**src/rtl/exh_sweep_engine.sv**
```systemverilog
// exh_sweep_engine
//   Exhaustive-stimulus sequencer with response capture. Walks every
//   N_WIDTH-bit input vector in binary or Gray order. Each vector is held for
//   HOLD_CYCLES cycles, and then the DUT response is sampled. The
//   {vector, response} record is offered on a valid/ready port, and every
//   response is folded into a MISR signature.
//
// Ports
//   CK         in   clock, all state updates on the rising edge
//   reset      in   synchronous active-low reset
//   start      in   begin a sweep (honoured in IDLE or DONE only)
//   abort      in   terminate a running sweep, return to IDLE
//   dut_out    in   [OUT_WIDTH]  DUT response
//   stim       out  [N_WIDTH]    vector driven to the DUT
//   busy       out  high while applying or capturing
//   cap_valid  out  capture record valid
//   cap_ready  in   logger accepts the record
//   cap_vec    out  [N_WIDTH]    vector of the current record
//   cap_resp   out  [OUT_WIDTH]  sampled response
//   done       out  sweep complete, held until next start or reset
//   signature  out  [SIG_WIDTH]  MISR value
module exh_sweep_engine #(
  parameter int unsigned             N_WIDTH     = 7,
  parameter int unsigned             OUT_WIDTH   = 1,
  parameter int unsigned             HOLD_CYCLES = 1,
  parameter int unsigned             GRAY_MODE   = 0,
  parameter int unsigned             SIG_WIDTH   = 16,
  parameter logic [SIG_WIDTH-1:0]    SIG_POLY    = 16'h1021,
  parameter logic [SIG_WIDTH-1:0]    SIG_SEED    = 16'hFFFF
) (
  input  logic                 CK,
  input  logic                 reset,
  input  logic                 start,
  input  logic                 abort,
  input  logic [OUT_WIDTH-1:0] dut_out,
  output logic [N_WIDTH-1:0]   stim,
  output logic                 busy,
  output logic                 cap_valid,
  input  logic                 cap_ready,
  output logic [N_WIDTH-1:0]   cap_vec,
  output logic [OUT_WIDTH-1:0] cap_resp,
  output logic                 done,
  output logic [SIG_WIDTH-1:0] signature
);

  localparam int unsigned HCW = (HOLD_CYCLES > 1) ? $clog2(HOLD_CYCLES) : 1;
  localparam logic [HCW-1:0] HOLD_LOAD = HCW'(HOLD_CYCLES - 1);
  localparam logic [N_WIDTH:0] IDX_LAST = {1'b0, {N_WIDTH{1'b1}}};

  typedef enum logic [1:0] {
    S_IDLE,
    S_APPLY,
    S_CAPTURE,
    S_DONE
  } state_t;

  state_t             state;
  state_t             state_next;
  logic [N_WIDTH:0]   idx;
  logic [N_WIDTH:0]   idx_nxt;
  logic [HCW-1:0]     hold;
  logic               launch;
  logic               capture;
  logic               accept;
  logic               kill;
  logic               last;

  function automatic logic [N_WIDTH-1:0] vec_of(input logic [N_WIDTH-1:0] i);
    return (GRAY_MODE != 0) ? (i ^ (i >> 1)) : i;
  endfunction

  function automatic logic [SIG_WIDTH-1:0] misr_next(input logic [SIG_WIDTH-1:0] s,
                                                     input logic [SIG_WIDTH-1:0] d);
    return {s[SIG_WIDTH-2:0], 1'b0} ^ (s[SIG_WIDTH-1] ? SIG_POLY : '0) ^ d;
  endfunction

  assign idx_nxt = idx + 1'b1;
  assign last    = (idx == IDX_LAST);

  always_ff @(posedge CK) begin
    if (!reset) begin
      state <= S_IDLE;
    end else begin
      state <= state_next;
    end
  end

  // abort has priority over every other transition, including start in IDLE/DONE
  always_comb begin
    state_next = state;
    launch     = 1'b0;
    capture    = 1'b0;
    accept     = 1'b0;
    kill       = 1'b0;
    case (state)
      S_IDLE, S_DONE: begin
        if (start && !abort) begin
          state_next = S_APPLY;
          launch     = 1'b1;
        end
      end
      S_APPLY: begin
        if (abort) begin
          state_next = S_IDLE;
          kill       = 1'b1;
        end else if (hold == '0) begin
          state_next = S_CAPTURE;
          capture    = 1'b1;
        end
      end
      S_CAPTURE: begin
        if (abort) begin
          state_next = S_IDLE;
          kill       = 1'b1;
        end else if (cap_valid && cap_ready) begin
          accept     = 1'b1;
          state_next = last ? S_DONE : S_APPLY;
        end
      end
      default: state_next = S_IDLE;
    endcase
  end

  always_ff @(posedge CK) begin
    if (!reset) begin
      stim      <= '0;
      cap_vec   <= '0;
      cap_resp  <= '0;
      idx       <= '0;
      hold      <= '0;
      cap_valid <= 1'b0;
      busy      <= 1'b0;
      done      <= 1'b0;
      signature <= SIG_SEED;
    end else begin
      busy <= (state_next == S_APPLY) || (state_next == S_CAPTURE);
      done <= (state_next == S_DONE);

      if (state == S_APPLY && hold != '0) begin
        hold <= hold - 1'b1;
      end

      if (launch) begin
        idx       <= '0;
        stim      <= vec_of('0);
        signature <= SIG_SEED;
        hold      <= HOLD_LOAD;
      end

      // stim still holds the vector being sampled, so it doubles as cap_vec here
      if (capture) begin
        cap_resp  <= dut_out;
        cap_vec   <= stim;
        cap_valid <= 1'b1;
        signature <= misr_next(signature, SIG_WIDTH'({stim, dut_out}));
      end

      if (accept) begin
        cap_valid <= 1'b0;
        if (!last) begin
          idx  <= idx_nxt;
          stim <= vec_of(idx_nxt[N_WIDTH-1:0]);
          hold <= HOLD_LOAD;
        end
      end

      if (kill) begin
        cap_valid <= 1'b0;
      end
    end
  end

endmodule

```
**config.mk**
```make
export PLATFORM = asap7
export DESIGN_NAME = exh_sweep_engine
export DESIGN_NICKNAME = d
export VERILOG_FILES = /design/src/rtl/exh_sweep_engine.sv
export SDC_FILE = /design/constraint.sdc
export NUM_CORES = 1
export LEC_CHECK = 0
export BUFFER_PORTS_ARGS = -buffer_cell BUFx2_ASAP7_75t_R
export CORE_UTILIZATION = 52
export CORNER = TC
export CTS_CLUSTER_SIZE = 8
export DETAILED_ROUTE_END_ITERATION = 12
export GPL_TIMING_DRIVEN = 0
export PLACE_DENSITY = 0.76
export SYNTH_ARGS = -nofsm -noshare
export SYNTH_HDL_FRONTEND = slang
export SYNTH_SLANG_ARGS = --single-unit
export TNS_END_PERCENT = 5
```
**constraint.sdc**
```tcl
# times in ps, capacitances in fF
create_clock -name CK -period 345 [get_ports CK]
set_input_delay 17.25 -clock CK [delete_from_list [all_inputs] [get_ports CK]]
set_output_delay 17.25 -clock CK [all_outputs]
set_load 5 [all_outputs]
```
# == After elaboration in Yosys (flattened, before gate mapping) ==
# Cells that the tools add are included.
# classes
mux,30
reduce_logical,10
add_sub_neg,2
bitwise_logic,3
eq_ne,7
# op_table
operator,n
two-way mux 16 bit,2
two-way mux 8 bit,3
two-way mux 7 bit,3
bitwise XOR 16 x 13 -> 16 bit,1
bitwise XOR 16 x 8 -> 16 bit,1
two-way mux 1 bit,14
two-way mux 13 bit,1
two-way mux 2 bit,6
adder 8 x 1 -> 8 bit (second input constant),1
equality test 2 bit (second input constant),4
equality test 8 x 7 -> 1 bit (second input constant),1
case mux 2 bit (3 select lines),1
equality test 2 x 1 -> 1 bit (second input constant),2
OR reduction 2 bit,2
logical AND 1 bit,3
OR reduction 3 bit,1
logical NOT 2 bit,1
nonzero test 2 bit,1
logical NOT 1 bit,1
logical OR 1 bit,1
inverter 1 bit,1
subtractor 1 bit (second input constant),1
# totals
ff_bits,45
inputBits,6
elab_cells,62
output_inout_bits,34

# == Longest topological paths before layout ==
# Gate-level depths: netlist of run 1.
# logic_depth
depth_word,7
ltp_mapped,7

# == Least setup slack after synthesis of run 1 ==
# Ideal clock, no wire load.
# synth_path
kind,register to register
from,register idx[3]
to,register hold
path_stages_with_launch,7
synth_period_minus_slack_ps,276.4
arrival_ps,256.2
setup_slack_ps,68.6
setup_ps,20.1
n_path_buf,1
cell_sequence,DFFHQNx1 > OR5x1 > NOR3x1 > AO21x1 > BUFx6f > AND3x4 > OA211x2
# synth_via
elab_chain_len,3
# synth_rtl
item,line_no,text
start: declaration,59,logic [N_WIDTH:0] idx;
start signal: assignment,161,idx <= idx_nxt;
equality test 8 x 7 -> 1 bit,78,assign last = (idx == IDX_LAST);
two-way mux 1 bit,160,if (!last) begin
two-way mux 1 bit,158,if (accept) begin
end signal: assignment,140,hold <= hold - 1'b1;
end: declaration,61,logic [HCW-1:0] hold;
# No other way between the ends.
# A chain may end at the register's enable or synchronous reset.

# == Worst setup path after layout of run 1 ==
# layout_path
from,register state[1]
to,register signature[7]
# layout_via
elab_chain_len,4
word_cells_on_any_way,8
classes_between,eq/ne: 2; mux: 3; reduce/logical: 3
# layout_rtl
item,line_no,text
start: declaration,57,state_t state;
start signal: assignment,84,state <= state_next;
equality test 2 bit / logical NOT 2 bit (equally long branches),95,case (state)
OR reduction 2 bit,95,
two-way mux 1 bit,95,
nonzero test 2 bit (no source line),n/a,
end signal: assignment,155,"signature <= misr_next(signature, SIG_WIDTH'({stim, dut_out}));"
end: declaration,43,output logic [SIG_WIDTH-1:0] signature
# Parallel ways exist; a longest one is shown, timed or not.

==> summary.md, run 1 <==
| Metric | Value |
|---|---|
| Post-CTS sizing | 0 |
| Mean Syn Cell Area | 0.123 µm² |
| P per Cell Area | 7170 nW/µm² |
| Layout area overhead | 16.8% |
| Avg WL per Cell | 1.53 µm |
| Post-DR vias/cell | 6.02 |
| Final period utilization | 84.8% |
| Most frequent cells after synthesis | 47 x INVx1, 45 x DFFHQNx1, 30 x AND3x1 |
| Ys async rst share | 0% |
| Final setup fails | 0 |
| DR vias | 2155 |
| R2R setup slack | 53 ps |
| Max cap viols | 0 |
| GPL Wtd Cong | 0.534 |
| Power, Total | 262 µW |
| Number of I/O port buffers | 38 |
| Hpwl dp | 413 µm |
| CTS root buffer | BUFx2 |
| Final antenna-violating net count | 0 |
| Routed WL | 546 µm |
| Fin util | 62.6% |
| Total CTS buffers | 5 |
| Worst-path maximum fanout | 10 |
| Final nets | 307 |
| Post-Syn Area | 31.3 µm² |
| Worst R2R End | signature[7]$_SDFFE_PN1P_ |
| Syn Inst Count | 254 |
| Fin worst setup slack | 52.6 ps |
| Final Critical Period | 292 ps |
| # DRC | 0 |
| WL M3 | 261 µm |
| TritonRoute pass-1 iters | 3 |
| Sequential share of the synthesized area | 42.0% |
| R2R Path Start | state[1]$_SDFF_PN0_ |
| Worst min-delay path category | in -> reg |
| Layout Skew | 6.78 ps |
| M4 wire length | 29 µm |
| Diode count | 0 |
| First-pass GRT wire length | 909 µm |
| Initial core utilization | 53.6% |
| CTS tree | built |
| Ports | 40 |
| CTS Hold Bufs | 2 |
| Post-synth net total | 260 |
| Hold WS | 2.58 ps |
| HP Start | dut_out |
| Top sig layer | M5 |
| Worst Hold End | signature[0]$_SDFFE_PN1P_ |
| Die Area | 95.2 µm² |
| Worst r2r path cells | 6 |
| CTS clk-pin slew, worst paths | 42 ps |
| Synthesis Warnings | 1 |
| # clock sinks | 45 |
| Gr usage total | 7.28% |
| Htree depth | 2 |
| Critical-path cell list | XOR2x2 -> OR3x1 -> BUFx2 -> AND3x1 -> AO21x1 -> NAND2x1 |
| Worst skew pair latency | 57 ps |
| Post-CTS Setup Inserts | 0 |
| Max Slew Vio Count | 0 |
| Wl on M2 | 233 µm |
| Most common flop cell mapped by yosys | DFFHQNx1 |
| WS Path Type | reg -> reg |
| Flops & latches, synth | 45 |
| Least-Margin Pin Slew | 72.6 ps |
| Crit end category | register |
| Required @ worst endpoint | 387 ps |
| CP Data Arrival Time | 334 ps |
| Slew headroom | 77.3% |
| Synth area leaders | DFFHQNx1 42%, AND3x1 8.4%, NAND2x1 7.8% |
| Layout cell share with drive strength beyond 1 | 35.1% |
| Drt initial violations | 36 |
| Top cell type's share of synthesized area | 42.0% |
| Die height | 9.76 µm |
| Hold Path Depth | 4 |
| Status | completed |
| Global route overflow | 0 |
| Setup TNS Final | 0 ps |
| Worst vdd ir | 2.16 mV |
| Pre-CTS setup slack | 57.7 ps |
| Rows | 28 |
| Final hold vios | 0 |
| Largest net degree at the start of global routing | 15 |
| Synth unique cells | 26 |
| Die W | 9.76 µm |
| Slowest stage cell, crit path | DFFHQNx1 |
| RSZ-0062 raised after global routing | no |
| Max incr delay on CP | 80 ps |
| Area leader, netlist | DFFHQNx1 |
| Startpoint types | register |
| Maximum clock frequency | 3.42 GHz |
| Core Box Area | 58.4 µm² |
| Max clock buf depth | 2 |
| Most common cell in the netlist | INVx1 |
| Pleak | 0.0373 µW |
| Number of global-route vias before repair | 2052 |
worst max path at each step:
stage | start | endpoint | depth (start not counted)
floorplan | idx[3]$_SDFF_PN0_ | hold$_SDFF_PN0_ | 6
global placement | idx[3]$_SDFF_PN0_ | hold$_SDFF_PN0_ | 6
detailed placement | idx[3]$_SDFF_PN0_ | hold$_SDFF_PN0_ | 6
CTS | state[1]$_SDFF_PN0_ | signature[7]$_SDFFE_PN1P_ | 6
global route | state[1]$_SDFF_PN0_ | signature[7]$_SDFFE_PN1P_ | 6
finish | state[1]$_SDFF_PN0_ | signature[7]$_SDFFE_PN1P_ | 6
per-layer routing:
| layer | vias to the layer above | global-route usage, % |
|---|---|---|
| M4 | 28 | 1.86 |
| M5 | 0 | 3.08 |
| M7 | - | 0 |
| M3 | 93 | 13.7 |
| M1 | 915 | - |
| M2 | 1119 | 16.9 |
| M6 | 0 | 0 |
critical path, delay by kind of cell (launching register included):
family                    cells  cell delay (ps)
and+or+nand+nor               3               87
DFF                           1               80
buffers and inverters         1               44
xor gates and xnor gates      1               41
AOI/OAI and AO/OA             1               23
layout make-up:
cell class | instances | area (µm²)
tap | 56 | 1.63
multi-input combinational | 147 | 14.8
clock buffer | 6 | 0.569
timing repair buffer | 40 | 2.92
fill | 326 | 21.8
sequential | 45 | 13.1
clock inverter | 2 | 0.146
inverter | 48 | 2.11
buffer | 14 | 1.21
state kept, by name (all words and copies together) (netlist names):
signal     count
busy           1
cap_resp       1
cap_valid      1
cap_vec        7
done           1
hold           1
idx            8
signature     16
state          2
stim           7
power breakdown:
group          total, µW  leakage (µW)  switching [µW]  internal [µW]
Clock               81.1      0.000801            51.7           29.4
Sequential           157       0.00976            1.33            155
Combinational       24.2        0.0267            14.6           9.58
Total                262        0.0373            67.6            194
logic make-up after synthesis:
logic type | Yosys count | synth area share, %
DFF | 45 | 42.0
AOI/OAI and AO/OA | 50 | 16.0
xor gates and xnor gates | 13 | 6.67
and+or+nand+nor | 84 | 24.7
buffers and inverters | 62 | 10.6
placed cells by master (no fill, tap or decap), drive strengths merged:
| cell | instances |
|---|---|
| BUF | 60 |
| INV | 50 |
| DFFHQN | 45 |
| AND3 | 31 |
| NAND2 | 28 |
| AO21 | 25 |
| OA211 | 12 |
| XNOR2 | 10 |
| OA21 | 8 |
| AND2 | 6 |
| OR3 | 4 |
| AND4 | 4 |
| OR4 | 3 |
| OR2 | 3 |
| XOR2 | 3 |
| OAI21 | 2 |
| OR5 | 2 |
| AOI21 | 2 |
| NOR2 | 1 |
| AND5 | 1 |
| AOI22 | 1 |
| NOR3 | 1 |
metrics by stage:
stage	cell area, µm²	std cells
detailed placement	35.7	348
finish	36.5	358
global route	36.5	358
CTS	36.5	358
global placement	35.7	348
floorplan	31.3	254
(Power assumes the default switching activity.)
==> inputs of run 2 (changes only) <==
==> constraint.sdc (replaced) <==
# times in ps, capacitances in fF
create_clock -name CK -period 270 [get_ports CK]
set_input_delay 13.5 -clock CK [delete_from_list [all_inputs] [get_ports CK]]
set_output_delay 13.5 -clock CK [all_outputs]
set_load 5 [all_outputs]
==> run 2 against run 1 <==
Against the previous run: the flow now finishes with violations (setup timing); sequential power grew 27%; via count increased by 5.3%; final area rose by 2.0%; first-iteration DRC count fell by 17%; fmax increased by 7.9%; critical path type unchanged; critical endpoint is now hold$_SDFF_PN0_; largest cell class unchanged; largest power group unchanged.
==> summary.md, run 2 (same netlist as run 1, synthesis figures left out) <==
| Metric | Value |
|---|---|
| Status | finished with violations |
| Failing checks | setup timing |
| M4 wire length | 42 µm |
| Final hold vios | 0 |
| Area occupied by multi-input gates | 14.8 µm² |
| WS Path Type | reg -> reg |
| Final nets | 316 |
| Layout Skew | 6.29 ps |
| Final period utilization | 100% |
| Total CTS buffers | 5 |
| Die Area | 95.2 µm² |
| Max incr delay on CP | 61 ps |
| Diode count | 0 |
| Worst min-delay path category | in -> reg |
| Number of I/O port buffers | 38 |
| Core Box Area | 58.4 µm² |
| Pleak | 0.0389 µW |
| Global route overflow | 0 |
| Max Slew Vio Count | 0 |
| Avg WL per Cell | 1.53 µm |
| Startpoint types | register |
| P per Cell Area | 8770 nW/µm² |
| Most frequent cell on the critical path | BUFx6f |
| Gr usage total | 7.47% |
| Drt initial violations | 30 |
| CTS root buffer | BUFx2 |
| Die W | 9.76 µm |
| TritonRoute pass-1 iters | 3 |
| WL M3 | 276 µm |
| FILL cells | 313 |
| Initial core utilization | 53.6% |
| # clock sinks | 45 |
| R2R setup slack | -1 ps |
| Largest net degree at the start of global routing | 14 |
| Final Critical Period | 271 ps |
| Ports | 40 |
| Slowest stage cell, crit path | DFFHQNx1 |
| # DRC | 0 |
| Worst-path maximum fanout | 10 |
| RSZ-0062 raised after global routing | yes |
| Commonest non-fill, non-tap cell in the layout | BUFx2 |
| HP Start | abort |
| Max clock buf depth | 2 |
| Number of global-route vias before repair | 2090 |
| Worst Hold End | cap_valid$_SDFFE_PP0P_ |
| Commonest cells after routing, fill and taps aside | 58 x BUFx2, 47 x INVx1, 44 x DFFHQNx1, 30 x AND3x1, 28 x NAND2x1 |
| First-pass GRT wire length | 925 µm |
| Least-Margin Pin Slew | 56.0 ps |
| Htree depth | 2 |
| Layout cell share with drive strength beyond 1 | 37.6% |
| Max FFs per register | 16 |
| Post-DR vias/cell | 6.18 |
| Hpwl dp | 414 µm |
| Fin worst setup slack | -0.990 ps |
| Top flop regs | signature x16, idx x8 |
| Power, Total | 327 µW |
| Most flops, register | signature |
| Worst skew pair latency | 56 ps |
| Layout area overhead | 19.2% |
| DR vias | 2269 |
| Wl on M2 | 224 µm |
| Worst r2r path cells | 7 |
| Register area | 13.1 µm² |
| CTS clk-pin slew, worst paths | 37 ps |
| Hold WS | 3.09 ps |
| Slew headroom | 82.5% |
| Critical-path cell list | BUFx6f -> INVx2 -> OR5x1 -> AO21x1 -> BUFx6f -> AND3x4 -> OA211x2 |
| Rows | 28 |
| Required @ worst endpoint | 328 ps |
| Final antenna-violating net count | 0 |
| Crit end category | register |
| CTS tree | built |
| Routed WL | 562 µm |
| Top sig layer | M5 |
| Maximum clock frequency | 3.69 GHz |
| Worst R2R End | hold$_SDFF_PN0_ |
| CP Data Arrival Time | 329 ps |
| Final setup fails | 1 |
| R2R Path Start | state[0]$_SDFF_PN0_ |
| Worst vdd ir | 2.16 mV |
| Hold Path Depth | 4 |
| GPL Wtd Cong | 0.531 |
| Die height | 9.76 µm |
| Max cap viols | 0 |
## run 2: per-stage QoR
step	cell area (µm²)	setup WS (ps)	instances	utilization (%)	setup TNS, ps
5_1_grt	37.3	-3.98	367	63.9	-15.5
6_report	37.3	-0.990	367	63.9	-0.990
3_3_place_gp	35.7	-15.4	348	61.1	-186
2_1_floorplan	31.3	-0.226	254	-	-0.226
4_1_cts	37.0	-2.28	364	63.4	-2.28
3_5_place_dp	35.7	-17.8	348	61.1	-235
## run 2: critical path, delay by kind of cell (launching register included)
kind / cells / cell delay (ps)
AND/OR/NAND/NOR: 2 / 86
AO/OA/AOI/OAI: 2 / 69
flip-flops: 1 / 61
buffers and inverters: 3 / 55
## run 2: layer usage
metal / global-route usage, % / vias to the layer above
M1: - / 933
M2: 16.4 / 1188
M3: 15.1 / 117
M4: 2.24 / 31
M5: 2.42 / 0
M6: 0 / 0
M7: 0 / -
## run 2: power by group
part           switching [µW]  total (µW)  internal, µW
sequential               1.52         200           199
combinational            19.2        32.3          13.1
clock                    63.6        94.4          30.8
total                    84.3         327           242
## run 2: final cells by class
cell class                      count  area share [%]
Buffer                             14            3.36
Sequential cell                    45            35.2
Inverter                           48            5.67
Multi-Input combinational cell    147            39.8
Clock inverter                      1           0.196
Timing Repair Buffer               49            9.86
Clock buffer                        7            1.49
Tap cell                           56            4.38
## run 2: what timing repair did
item                                   CTS  global route
pin swaps                                1             1
resized for setup                        3             1
setup buffers                            4             3
hold buffers                             4             0
endpoints found under the hold margin    6             0
setup endpoints to repair               28            21
## run 2: how the worst max path moves through the flow
stage	startpoint	to	slack, ps	cells after the start
finish	state[0]$_SDFF_PN0_	hold$_SDFF_PN0_	-1	7
CTS	idx[2]$_SDFF_PN0_	hold$_SDFF_PN0_	-2	6
detailed placement	state[1]$_SDFF_PN0_	signature[9]$_SDFFE_PN1P_	-18	6
floorplan	idx[3]$_SDFF_PN0_	hold$_SDFF_PN0_	-0.2	6
global route	idx[1]$_SDFF_PN0_	hold$_SDFF_PN0_	-4	6
global placement	state[1]$_SDFF_PN0_	signature[13]$_SDFFE_PN1P_	-15	6
